File: src/rtl/bitcell_array.sv
// Word-organised single-port register array with registered read, held output
// and a hardware clear sweep that runs after reset and on request.
//
// state | meaning
// IDLE  | accepting reads and writes
// CLEAR | sweeping zeros through every word, one word per cycle
module bitcell_array #(
   parameter int WIDTH  = 8,
   parameter int DEPTH  = 16,
   parameter int ADDR_W = 4
) (
   input  logic              clk,
   input  logic              rst,
   input  logic              sel,
   input  logic              rw,
   input  logic [ADDR_W-1:0] addr,
   input  logic [WIDTH-1:0]  data,
   input  logic              clr,
   output logic [WIDTH-1:0]  out,
   output logic              out_valid,
   output logic              busy,
   output logic              err
);

   typedef enum logic {IDLE, CLEAR} state_t;

   localparam logic [ADDR_W:0]   DEPTH_C = (ADDR_W+1)'(DEPTH);
   localparam logic [ADDR_W-1:0] LAST    = ADDR_W'(DEPTH-1);

   state_t            state, state_nx;
   logic [ADDR_W-1:0] ptr, ptr_nx;
   logic              in_range, wr_en, rd_en, err_nx;
   logic [WIDTH-1:0]  mem [DEPTH];

   // Extra top bit keeps the compare honest when DEPTH == 2**ADDR_W.
   assign in_range = ({1'b0, addr} < DEPTH_C);
   assign busy     = (state == CLEAR);

   always_comb begin
      state_nx = state;
      ptr_nx   = ptr;
      wr_en    = 1'b0;
      rd_en    = 1'b0;
      err_nx   = 1'b0;
      case (state)
         CLEAR: begin
            err_nx = sel;
            ptr_nx = ptr + 1'b1;
            if (ptr == LAST) begin
               state_nx = IDLE;
               ptr_nx   = '0;
            end
         end
         IDLE: begin
            if (clr) begin
               state_nx = CLEAR;
               ptr_nx   = '0;
               err_nx   = sel;
            end else if (sel) begin
               if (!in_range) err_nx = 1'b1;
               else if (rw)   wr_en  = 1'b1;
               else           rd_en  = 1'b1;
            end
         end
      endcase
   end

   always_ff @(posedge clk) begin
      if (rst) begin
         state     <= CLEAR;
         ptr       <= '0;
         out       <= '0;
         out_valid <= 1'b0;
         err       <= 1'b0;
      end else begin
         state     <= state_nx;
         ptr       <= ptr_nx;
         out_valid <= rd_en;
         err       <= err_nx;
         if (rd_en) out <= mem[addr];
      end
   end

   // Word 0 is zeroed on every reset edge; the sweep rewrites it right after.
   always_ff @(posedge clk) begin
      if (rst)                 mem[0]    <= '0;
      else if (state == CLEAR) mem[ptr]  <= '0;
      else if (wr_en)          mem[addr] <= data;
   end

endmodule

File: config.mk
export PLATFORM = asap7
export DESIGN_NAME = bitcell_array
export DESIGN_NICKNAME = d
export VERILOG_FILES = /design/src/rtl/bitcell_array.sv
export SDC_FILE = /design/constraint.sdc
export NUM_CORES = 1
export LEC_CHECK = 0
export BUFFER_PORTS_ARGS = -buffer_cell BUFx2_ASAP7_75t_R
export CAP_MARGIN = 20
export CELL_PAD_IN_SITES_DETAIL_PLACEMENT = 1
export CELL_PAD_IN_SITES_GLOBAL_PLACEMENT = 1
export CORE_ASPECT_RATIO = 1.5
export CORE_MARGIN = 3
export CORE_UTILIZATION = 45
export CORNER = WC
export DETAILED_ROUTE_END_ITERATION = 16
export PLACE_DENSITY_LB_ADDON = 0.3
export RECOVER_POWER = 50
export SETUP_SLACK_MARGIN = 30.0
export SKIP_CTS_REPAIR_TIMING = 1
export SLEW_MARGIN = 20
export SYNTH_ARGS = -nofsm -noshare
export SYNTH_HDL_FRONTEND = slang
export SYNTH_SLANG_ARGS = --single-unit
export TNS_END_PERCENT = 100
File: constraint.sdc
# times in ps, capacitances in fF
create_clock -name clk -period 497 [get_ports clk]
set_input_delay 0 -clock clk [delete_from_list [all_inputs] [get_ports clk]]
set_output_delay 0 -clock clk [all_outputs]
set_load 1 [all_outputs]
File: asap7_excerpts/config.mk
# From asap7/config.mk (excerpt)
# The design's config.mk overrides what is set with ?=.
export DONT_USE_CELLS          = *x1p*_ASAP7* *xp*_ASAP7*
export DONT_USE_CELLS          += SDF* ICG*
export PLACE_DENSITY ?= 0.60
export MIN_ROUTING_LAYER       ?= M2
export MIN_CLK_ROUTING_LAYER   ?= M4
export MAX_ROUTING_LAYER       ?= M7
File: asap7_excerpts/tech.lef
# From asap7/lef/asap7_tech_1x_201209.lef (excerpt)
LAYER M1
  TYPE ROUTING ;
  DIRECTION VERTICAL ;
  PITCH 0.036 ;
  WIDTH 0.018 ;
END M1
LAYER M2
  TYPE ROUTING ;
  DIRECTION HORIZONTAL ;
  WIDTH 0.018 ;
  PITCH 0.045 0.036 ;
END M2
LAYER M3
  TYPE ROUTING ;
  DIRECTION VERTICAL ;
  PITCH 0.036 ;
  WIDTH 0.018 ;
END M3
LAYER M4
  TYPE ROUTING ;
  DIRECTION HORIZONTAL ;
  PITCH 0.048 ;
  WIDTH 0.024 ;
END M4
LAYER M5
  TYPE ROUTING ;
  DIRECTION VERTICAL ;
  PITCH 0.048 ;
  WIDTH 0.024 ;
END M5
LAYER M6
  TYPE ROUTING ;
  DIRECTION HORIZONTAL ;
  PITCH 0.064 ;
  WIDTH 0.032 ;
END M6
LAYER M7
  TYPE ROUTING ;
  DIRECTION VERTICAL ;
  PITCH 0.064 ;
  WIDTH 0.032 ;
  TYPE ROUTING ;
  DIRECTION VERTICAL ;
END M7
# From asap7/lef/asap7sc7p5t_28_R_1x_220121a.lef (excerpt)
SITE asap7sc7p5t
  CLASS CORE ;
  SIZE 0.054 BY 0.270 ;
END asap7sc7p5t
File: asap7_excerpts/setRC.tcl
# From asap7/setRC.tcl (excerpt)
# Resistance in kohm and capacitance in fF, per um of wire. Final timing uses extracted values instead.
set_layer_rc -layer M2 -resistance 4.62311E-02 -capacitance 1.84542E-01
set_layer_rc -layer M3 -resistance 3.63251E-02 -capacitance 1.53955E-01
set_layer_rc -layer M4 -resistance 2.03083E-02 -capacitance 1.89434E-01
set_layer_rc -layer M5 -resistance 1.93005E-02 -capacitance 1.71593E-01
set_layer_rc -layer M6 -resistance 1.18619E-02 -capacitance 1.76146E-01
set_layer_rc -layer M7 -resistance 1.25311E-02 -capacitance 1.47030E-01
set_wire_rc -signal -resistance 3.23151E-02 -capacitance 1.73323E-01
set_wire_rc -clock -resistance 5.13971E-02 -capacitance 1.44549E-01
File: asap7_excerpts/cells.lib
/* Parts of the Liberty data used for synthesis and timing (excerpt, values as in the source).
   Cells: for some kinds of gate, the type with the most total area after synthesis. Some cells of
   the worst setup path after synthesis are included. Delay tables are given for some arcs of that
   path. Of an arc's conditions, only those that set its delay on the path are kept. The other
   tables are samples, cut to their first index points. Units and nominal conditions, the same in
   each file, are given once. Everything else is left out. */
/* asap7/lib/NLDM/asap7sc7p5t_INVBUF_RVT_SS_nldm_220122.lib.gz */
library (asap7sc7p5t_INVBUF_RVT_SS_nldm_211120) {
  delay_model : table_lookup;
  capacitive_load_unit (1,ff);
  leakage_power_unit : "1pW";
  time_unit : "1ps";
  voltage_unit : "1V";
  nom_temperature : 100;
  nom_voltage : 0.63;
  operating_conditions (PVT_0P63V_100C) {
    process : 1;
    temperature : 100;
    voltage : 0.63;
  }
  lu_table_template (delay_template_7x7_x1) {
    variable_1 : input_net_transition;
    variable_2 : total_output_net_capacitance;
  }
  cell (BUFx6f_ASAP7_75t_R) {
    area : 0.1458;
    pin (Y) {
      direction : output;
      function : "A";
      timing () {
        related_pin : "A";
        timing_sense : positive_unate;
        timing_type : combinational;
        cell_rise (delay_template_7x7_x1) {
          index_1 ("5, 10, 20, 40, 80, 160, 320");
          index_2 ("2.88, 5.76, 11.52, 23.04, 46.08, 92.16, 184.32");
          values ( \
            "20.5335, 24.3213, 31.0418, 43.7513, 68.6791, 118.332, 217.476", \
            "22.4354, 26.2877, 32.9521, 45.683, 70.6435, 120.283, 219.439", \
            "26.0903, 29.8465, 36.5101, 49.2132, 74.2049, 123.891, 223.056", \
            "32.6793, 36.4116, 43.1712, 55.8653, 80.8319, 130.511, 229.672", \
            "41.9632, 45.89, 52.7456, 65.4894, 90.5078, 140.126, 239.295", \
            "55.0518, 59.2984, 66.3618, 79.146, 104.113, 153.693, 252.871", \
            "72.2747, 77.3622, 84.9622, 97.9026, 122.668, 172.183, 271.924" \
          );
        }
      }
    }
    pin (A) {
      direction : input;
      capacitance : 1.11924;
      rise_capacitance : 1.11924;
      fall_capacitance : 1.11802;
    }
  }
}
/* asap7/lib/NLDM/asap7sc7p5t_OA_RVT_SS_nldm_211120.lib.gz */
library (asap7sc7p5t_OA_RVT_SS_nldm_211120) {
  lu_table_template (delay_template_7x7_x1) {
    variable_1 : input_net_transition;
    variable_2 : total_output_net_capacitance;
  }
  cell (OA33x2_ASAP7_75t_R) {
    area : 0.1458;
    pin (Y) {
      direction : output;
      function : "(A1 * B1) + (A1 * B2) + (A1 * B3) + (A2 * B1) + (A2 * B2) + (A2 * B3) + (A3 * B1) + (A3 * B2) + (A3 * B3)";
      timing () {
        related_pin : "A3";
        timing_sense : positive_unate;
        timing_type : combinational;
        when : "(!A1 * !A2 * B1 * B2 * !B3)";
        cell_fall (delay_template_7x7_x1) {
          index_1 ("5, 10, 20, 40, 80, 160, 320");
          index_2 ("1.44, 2.88, 5.76, 11.52, 23.04, 46.08, 92.16");
          values ( \
            "60.6456, 67.6381, 78.4857, 95.9287, 126.24, 183.12, 295.068", \
            "61.7735, 68.7491, 79.5852, 97.0419, 127.372, 184.24, 296.205", \
            "63.9563, 70.936, 81.7604, 99.2177, 129.551, 186.423, 298.373", \
            "69.1477, 76.1134, 86.9365, 104.393, 134.728, 191.6, 303.585", \
            "80.9809, 87.898, 98.719, 116.174, 146.526, 203.402, 315.377", \
            "99.9358, 107.183, 118.402, 136.182, 166.821, 223.774, 335.745", \
            "126.316, 134.164, 145.862, 164.256, 195.33, 252.775, 365.148" \
          );
        }
      }
    }
    pin (A1) {
      direction : input;
      capacitance : 0.47547;
      rise_capacitance : 0.475469;
      fall_capacitance : 0.47547;
    }
    pin (A2) {
      direction : input;
      capacitance : 0.447283;
      rise_capacitance : 0.447283;
      fall_capacitance : 0.445937;
    }
    pin (A3) {
      direction : input;
      capacitance : 0.509;
      rise_capacitance : 0.509;
      fall_capacitance : 0.501864;
    }
    pin (B1) {
      direction : input;
      capacitance : 0.507334;
      rise_capacitance : 0.502964;
      fall_capacitance : 0.507334;
    }
    pin (B2) {
      direction : input;
      capacitance : 0.487607;
      rise_capacitance : 0.484076;
      fall_capacitance : 0.487607;
    }
    pin (B3) {
      direction : input;
      capacitance : 0.543279;
      rise_capacitance : 0.543279;
      fall_capacitance : 0.542943;
    }
  }
  cell (OAI21x1_ASAP7_75t_R) {
    area : 0.11664;
    leakage_power () {
      value : 1909.21;
    }
    pin (Y) {
      direction : output;
      function : "(!A1 * !A2) + (!B)";
    }
    pin (A1) {
      direction : input;
      capacitance : 1.02824;
      rise_capacitance : 1.02824;
      fall_capacitance : 1.01848;
    }
    pin (A2) {
      direction : input;
      capacitance : 0.874367;
      rise_capacitance : 0.874367;
      fall_capacitance : 0.872499;
    }
    pin (B) {
      direction : input;
      capacitance : 1.16756;
      rise_capacitance : 1.16664;
      fall_capacitance : 1.16756;
    }
  }
}
/* asap7/lib/NLDM/asap7sc7p5t_SEQ_RVT_SS_nldm_220123.lib */
library (asap7sc7p5t_SEQ_RVT_SS_nldm_220123) {
  power_lut_template (passive_power_template_7x1) {
    variable_1 : input_transition_time;
  }
  cell (DFFHQNx1_ASAP7_75t_R) {
    area : 0.2916;
    leakage_power () {
      value : 3148.24;
    }
    pin (QN) {
      direction : output;
      function : "IQN";
    }
    pin (CLK) {
      direction : input;
      capacitance : 0.446638;
      rise_capacitance : 0.446567;
      fall_capacitance : 0.446638;
      internal_power () {
        when : "(!D * !QN)";
        fall_power (passive_power_template_7x1) {
          index_1 ("5, 10, 20");
          values ( \
            "0.451302, 0.449199, 0.445102" \
          );
        }
      }
    }
    pin (D) {
      direction : input;
      capacitance : 0.524726;
      rise_capacitance : 0.524726;
      fall_capacitance : 0.518657;
    }
    ff (IQN,IQNN) {
      clocked_on : "CLK";
      next_state : "!D";
    }
  }
}
/* asap7/lib/NLDM/asap7sc7p5t_SIMPLE_RVT_SS_nldm_211120.lib.gz */
library (asap7sc7p5t_SIMPLE_RVT_SS_nldm_211120) {
  lu_table_template (delay_template_7x7_x1) {
    variable_1 : input_net_transition;
    variable_2 : total_output_net_capacitance;
  }
  power_lut_template (power_template_7x7_x1) {
    variable_1 : input_transition_time;
    variable_2 : total_output_net_capacitance;
  }
  cell (OR3x1_ASAP7_75t_R) {
    area : 0.08748;
    leakage_power () {
      value : 1201.74;
    }
    pin (Y) {
      direction : output;
      function : "(A) + (B) + (C)";
      internal_power () {
        related_pin : "C";
        rise_power (power_template_7x7_x1) {
          index_1 ("5, 10");
          index_2 ("0.72, 1.44, 2.88");
          values ( \
            "0.078748, 0.0815725, 0.0838004", \
            "0.077174, 0.0799994, 0.0823772" \
          );
        }
      }
    }
    pin (A) {
      direction : input;
      capacitance : 0.549179;
      rise_capacitance : 0.549179;
      fall_capacitance : 0.548439;
    }
    pin (B) {
      direction : input;
      capacitance : 0.510903;
      rise_capacitance : 0.504309;
      fall_capacitance : 0.510903;
    }
    pin (C) {
      direction : input;
      capacitance : 0.511424;
      rise_capacitance : 0.50249;
      fall_capacitance : 0.511424;
    }
  }
  cell (OR5x1_ASAP7_75t_R) {
    area : 0.11664;
    pin (Y) {
      direction : output;
      function : "(A) + (B) + (C) + (D) + (E)";
      timing () {
        related_pin : "A";
        timing_sense : positive_unate;
        timing_type : combinational;
        cell_fall (delay_template_7x7_x1) {
          index_1 ("5, 10, 20, 40, 80, 160, 320");
          index_2 ("0.72, 1.44, 2.88, 5.76, 11.52, 23.04, 46.08");
          values ( \
            "58.7208, 65.8109, 76.9794, 95.0043, 125.947, 183.027, 294.773", \
            "59.2486, 66.3251, 77.5242, 95.5516, 126.516, 183.615, 295.321", \
            "60.8099, 67.8923, 79.1047, 97.1537, 128.106, 185.149, 296.907", \
            "65.0015, 72.0665, 83.26, 101.309, 132.225, 189.348, 301.075", \
            "74.7448, 81.8318, 93.0257, 111.14, 142.068, 199.19, 310.93", \
            "88.8485, 96.0109, 107.477, 126.172, 157.662, 215.102, 326.832", \
            "109.702, 117.141, 128.419, 147.535, 179.461, 237.746, 350.105" \
          );
        }
      }
    }
    pin (A) {
      direction : input;
      capacitance : 0.483058;
      rise_capacitance : 0.483058;
      fall_capacitance : 0.480976;
    }
    pin (B) {
      direction : input;
      capacitance : 0.434739;
      rise_capacitance : 0.428503;
      fall_capacitance : 0.434739;
    }
    pin (C) {
      direction : input;
      capacitance : 0.433194;
      rise_capacitance : 0.425076;
      fall_capacitance : 0.433194;
    }
    pin (D) {
      direction : input;
      capacitance : 0.434474;
      rise_capacitance : 0.424912;
      fall_capacitance : 0.434474;
    }
    pin (E) {
      direction : input;
      capacitance : 0.47167;
      rise_capacitance : 0.461119;
      fall_capacitance : 0.47167;
    }
  }
}
# Cells and area after synthesis, for the excerpt's cell types
# synth_cell_usage
cell_type	n	total_area_um2
DFFHQNx1	143	41.699
OR3x1	128	11.197
OAI21x1	91	10.614
BUFx6f	7	1.021
OA33x2	3	0.437
OR5x1	2	0.233
types not in the excerpt (27)	441	39.512
total	815	104.714

# Cell delays on the worst setup path before layout
# OpenSTA, ideal clock, no wires.
# synth_launch
kind	flip-flop to flip-flop
launch_clock_arrival_ps	0.0
# synth_path_arcs
cell_type	arc	edge_in_out	input_transition_ps	fanout	output_load_fF	arc_delay_ps	t_out_ps
DFFHQNx1	CLK->QN	rise->rise	0.0	1	1.12	71.3	71.3
BUFx6f	A->Y	rise->rise	34.2	7	6.50	35.4	106.7
INVx5	A->Y	rise->fall	22.1	8	4.50	14.4	121.1
OR5x1	A->Y	fall->fall	14.6	6	3.55	82.4	203.5
OA33x2	A3->Y	fall->fall	55.3	1	1.12	72.1	275.6
BUFx6f	A->Y	fall->fall	25.3	9	11.73	39.8	315.5
BUFx6f	A->Y	fall->fall	26.9	10	5.11	33.8	349.3
OR3x1	C->Y	fall->fall	16.2	1	1.17	49.0	398.2
OAI21x1	B->Y	fall->rise	23.5	1	0.52	13.0	411.2
# synth_capture
arrival_time_ps	411.2
required_time_ps	467.1
setup_slack_ps	55.9

==> results.md <==
- Nets@finish: 870
- DR iter-0 viols: 196
- Critical path class: reg2reg
- Die area: 456 µm²
- Row count: 68
- Combinational power share: 0.132
- Setup crit start kind: register
- Sw Share: 0.248
- RSZ-0062 raised after global routing: false
- Worst min path class: in2reg
- Post-DR wirelength/cell: 2.63 µm
- Final ANT Viol Nets: 0
- Core ar.: 228 µm²
- Pre-antenna DRT Iters: 4
- Critical-path cell list: AND5x1 > BUFx2 > AO32x1 > BUFx2 > AND4x1 > AOI21x1
- Slack of the critical path: 31.8 ps
- Final WL: 2.63 mm
- Gr usage total: 0.0672
- Initial Util: 0.459
- Tcrit/Tclk final: 0.936
- Clock power share: 0.369
- Filler cell count: 1,512
- Setup_tns: 0 ps
- Multi-input logic area: 54.0 µm²
- Residual DRC: 0
- Synth Instances: 815
- Yosys warning total: 1
- Syn nets: 832
- Clock root buffer: BUFx4
- Leak pwr: 1380 nW
- Max VDD drop: 1.80 mV
- Number of port buffers: 27
- Seq pwr share: 0.499
- Worst-path clk slew: 22 ps
- Seq. cell area: 41.7 µm²
- GRT overflow: 0
- Pwr dens: 5890 nW/µm²
- Clock net sink count: 143
- Slowest cell delay on critical path: 112 ps
- Chip width: 18.5 µm
- First-pass GRT wire length: 3.90 mm
- Worst Path Required: 610 ps
- H-tree levels: 4
- Number of max-cap violations: 0
- Antenna diodes: 0
- Fin area: 116 µm²
- Cell internal pwr: 0.000513 W
- DP Area: 107 µm²
- Longest Clk Path Bufs: 2
- Synth Register Bits: 143
- Slowest-stage cell, CP: DFFHQNx1
- Final number of setup-violating endpoints: 0
- Worst-Margin Slew: 199 ps
- Clock Skews: 8.40 ps
- Die height: 24.7 µm
- IO Pins: 28
- Distinct cells, synth: 33
- Place WS: 3.40 ps
- Post-detail-place hpwl: 1.79 mm
- Sw power: 0.000170 W
- CTS tree: done
- Via count: 7,615
- Crit path top cell by count: BUFx2
- Via density: 7.62
- Final min period: 465 ps
- Outcome: finished clean
- Skew-Pair Late Insertion Delay: 125 ps
- CP max FO: 16
- Final hold slack: 7.34 ps
- Fmax: 2150 MHz
- Final hold vios: 0
- Share of cells above drive strength 1: 0.270
- Vias in the first global route: 7,123
- Syn-to-layout area delta: 11.0%
- Slew HR: 0.377
- Util after Layout: 0.510
- Worst Setup End Kind: register
- Synthesized cell area: 105 µm²
- Slew Limit Fails: 0
- Largest net degree at the start of global routing: 53
- Syn avg cell area: 0.128 µm²
- Ys flop type: DFFHQNx1
- Seq/Total Area, Yosys: 0.398
- Ys async rst share: 0
- CTS Buf Count: 17
- Gpl congestion: 0.584
- Critical path arrival: 578 ps
==> routing by layer <==
| metal | GRT usage | wire length, µm | vias up | share of wire |
|---|---|---|---|---|
| M7 | 0 | 0 | - | 0 |
| M4 | 0.0164 | 172 | 48 | 0.065 |
| M6 | 0 | 0 | 0 | 0 |
| M2 | 0.137 | 969 | 4305 | 0.37 |
| M3 | 0.151 | 1420 | 330 | 0.54 |
| M1 | - | - | 2932 | - |
| M5 | 0.0165 | 67 | 0 | 0.025 |
==> power groups by stage <==
stage               Clock, W  Sequential, W  Combinational [W]
detailed placement         0       0.000350          0.0000853
global route        0.000264       0.000344          0.0000948
CTS                 0.000254       0.000342          0.0000855
global placement           0       0.000349          0.0000834
floorplan                  0       0.000347          0.0000744
finish              0.000253       0.000342          0.0000901
==> per-stage QoR <==
stage	instances	power, W
floorplan	815	0.000421
global placement	935	0.000433
detailed placement	935	0.000435
CTS	965	0.000681
global route	1000	0.000702
finish	1000	0.000684
==> cells in the final DEF (no fill, tap or decap), types with 11 or more instances in the layout <==
cell and n:
AND3x1 12, OR3x1 126, NOR2x2 11, OAI21x1 91, AND4x1 38, DFFHQNx1 143
AOI21x1 33, BUFx10 19, NAND2x1 69, INVx1 83, OA211x2 64, BUFx2 74
==> state kept, by name, summed over array words and instances, names as in the netlist <==
name	count
busy	1
err	1
mem	128
out	8
out_valid	1
ptr	4
==> worst max-delay path, delay by kind of cell (launching register included) <==
kind / cells / cell delay [ps]
compound gates: 2 / 64
buf+inv: 2 / 122
flops: 1 / 112
simple gates: 2 / 153
==> path summary, 6_finish.rpt <==
check | from | end | slack, ps | depth (start not counted)
min | addr[3] | out[3] | 7 | 4
max | busy | mem[5][7] | 32 | 6
min reg2reg | mem[10][7] | mem[10][7] | 76 | 1
max reg2reg | busy | mem[5][7] | 32 | 6
==> logic make-up after synthesis <==
kind of cell / synth area share
flops: 0.398
simple gates: 0.248
buf+inv: 0.0927
xor+xnor: 0.00306
compound gates: 0.258
==> cell type report <==
type,instances,area share
timing repair buffer,91,0.0665
tap,136,0.0341
sequential,143,0.359
inverter,85,0.0326
clock inverter,2,0.00151
multi-input combinational,515,0.465
clock buffer,28,0.0415
==> cell usage after synthesis, types with 7 or more instances <==
cell type | count | area share
NAND2x1 | 74 | 0.062
DFFHQNx1 | 143 | 0.40
OA21x2 | 7 | 0.0068
AND3x1 | 12 | 0.010
BUFx3 | 11 | 0.0092
OR3x1 | 128 | 0.11
OAI21x1 | 91 | 0.10
OR2x2 | 8 | 0.0067
OA211x2 | 64 | 0.071
INVx1 | 83 | 0.035
NOR2x1 | 13 | 0.011
AO21x1 | 8 | 0.0067
OAI22x1 | 8 | 0.011
BUFx6f | 7 | 0.0097
AOI21x1 | 33 | 0.037
BUFx2 | 54 | 0.038
AND4x1 | 38 | 0.037
Note: power is estimated with default switching activity, not from simulation.
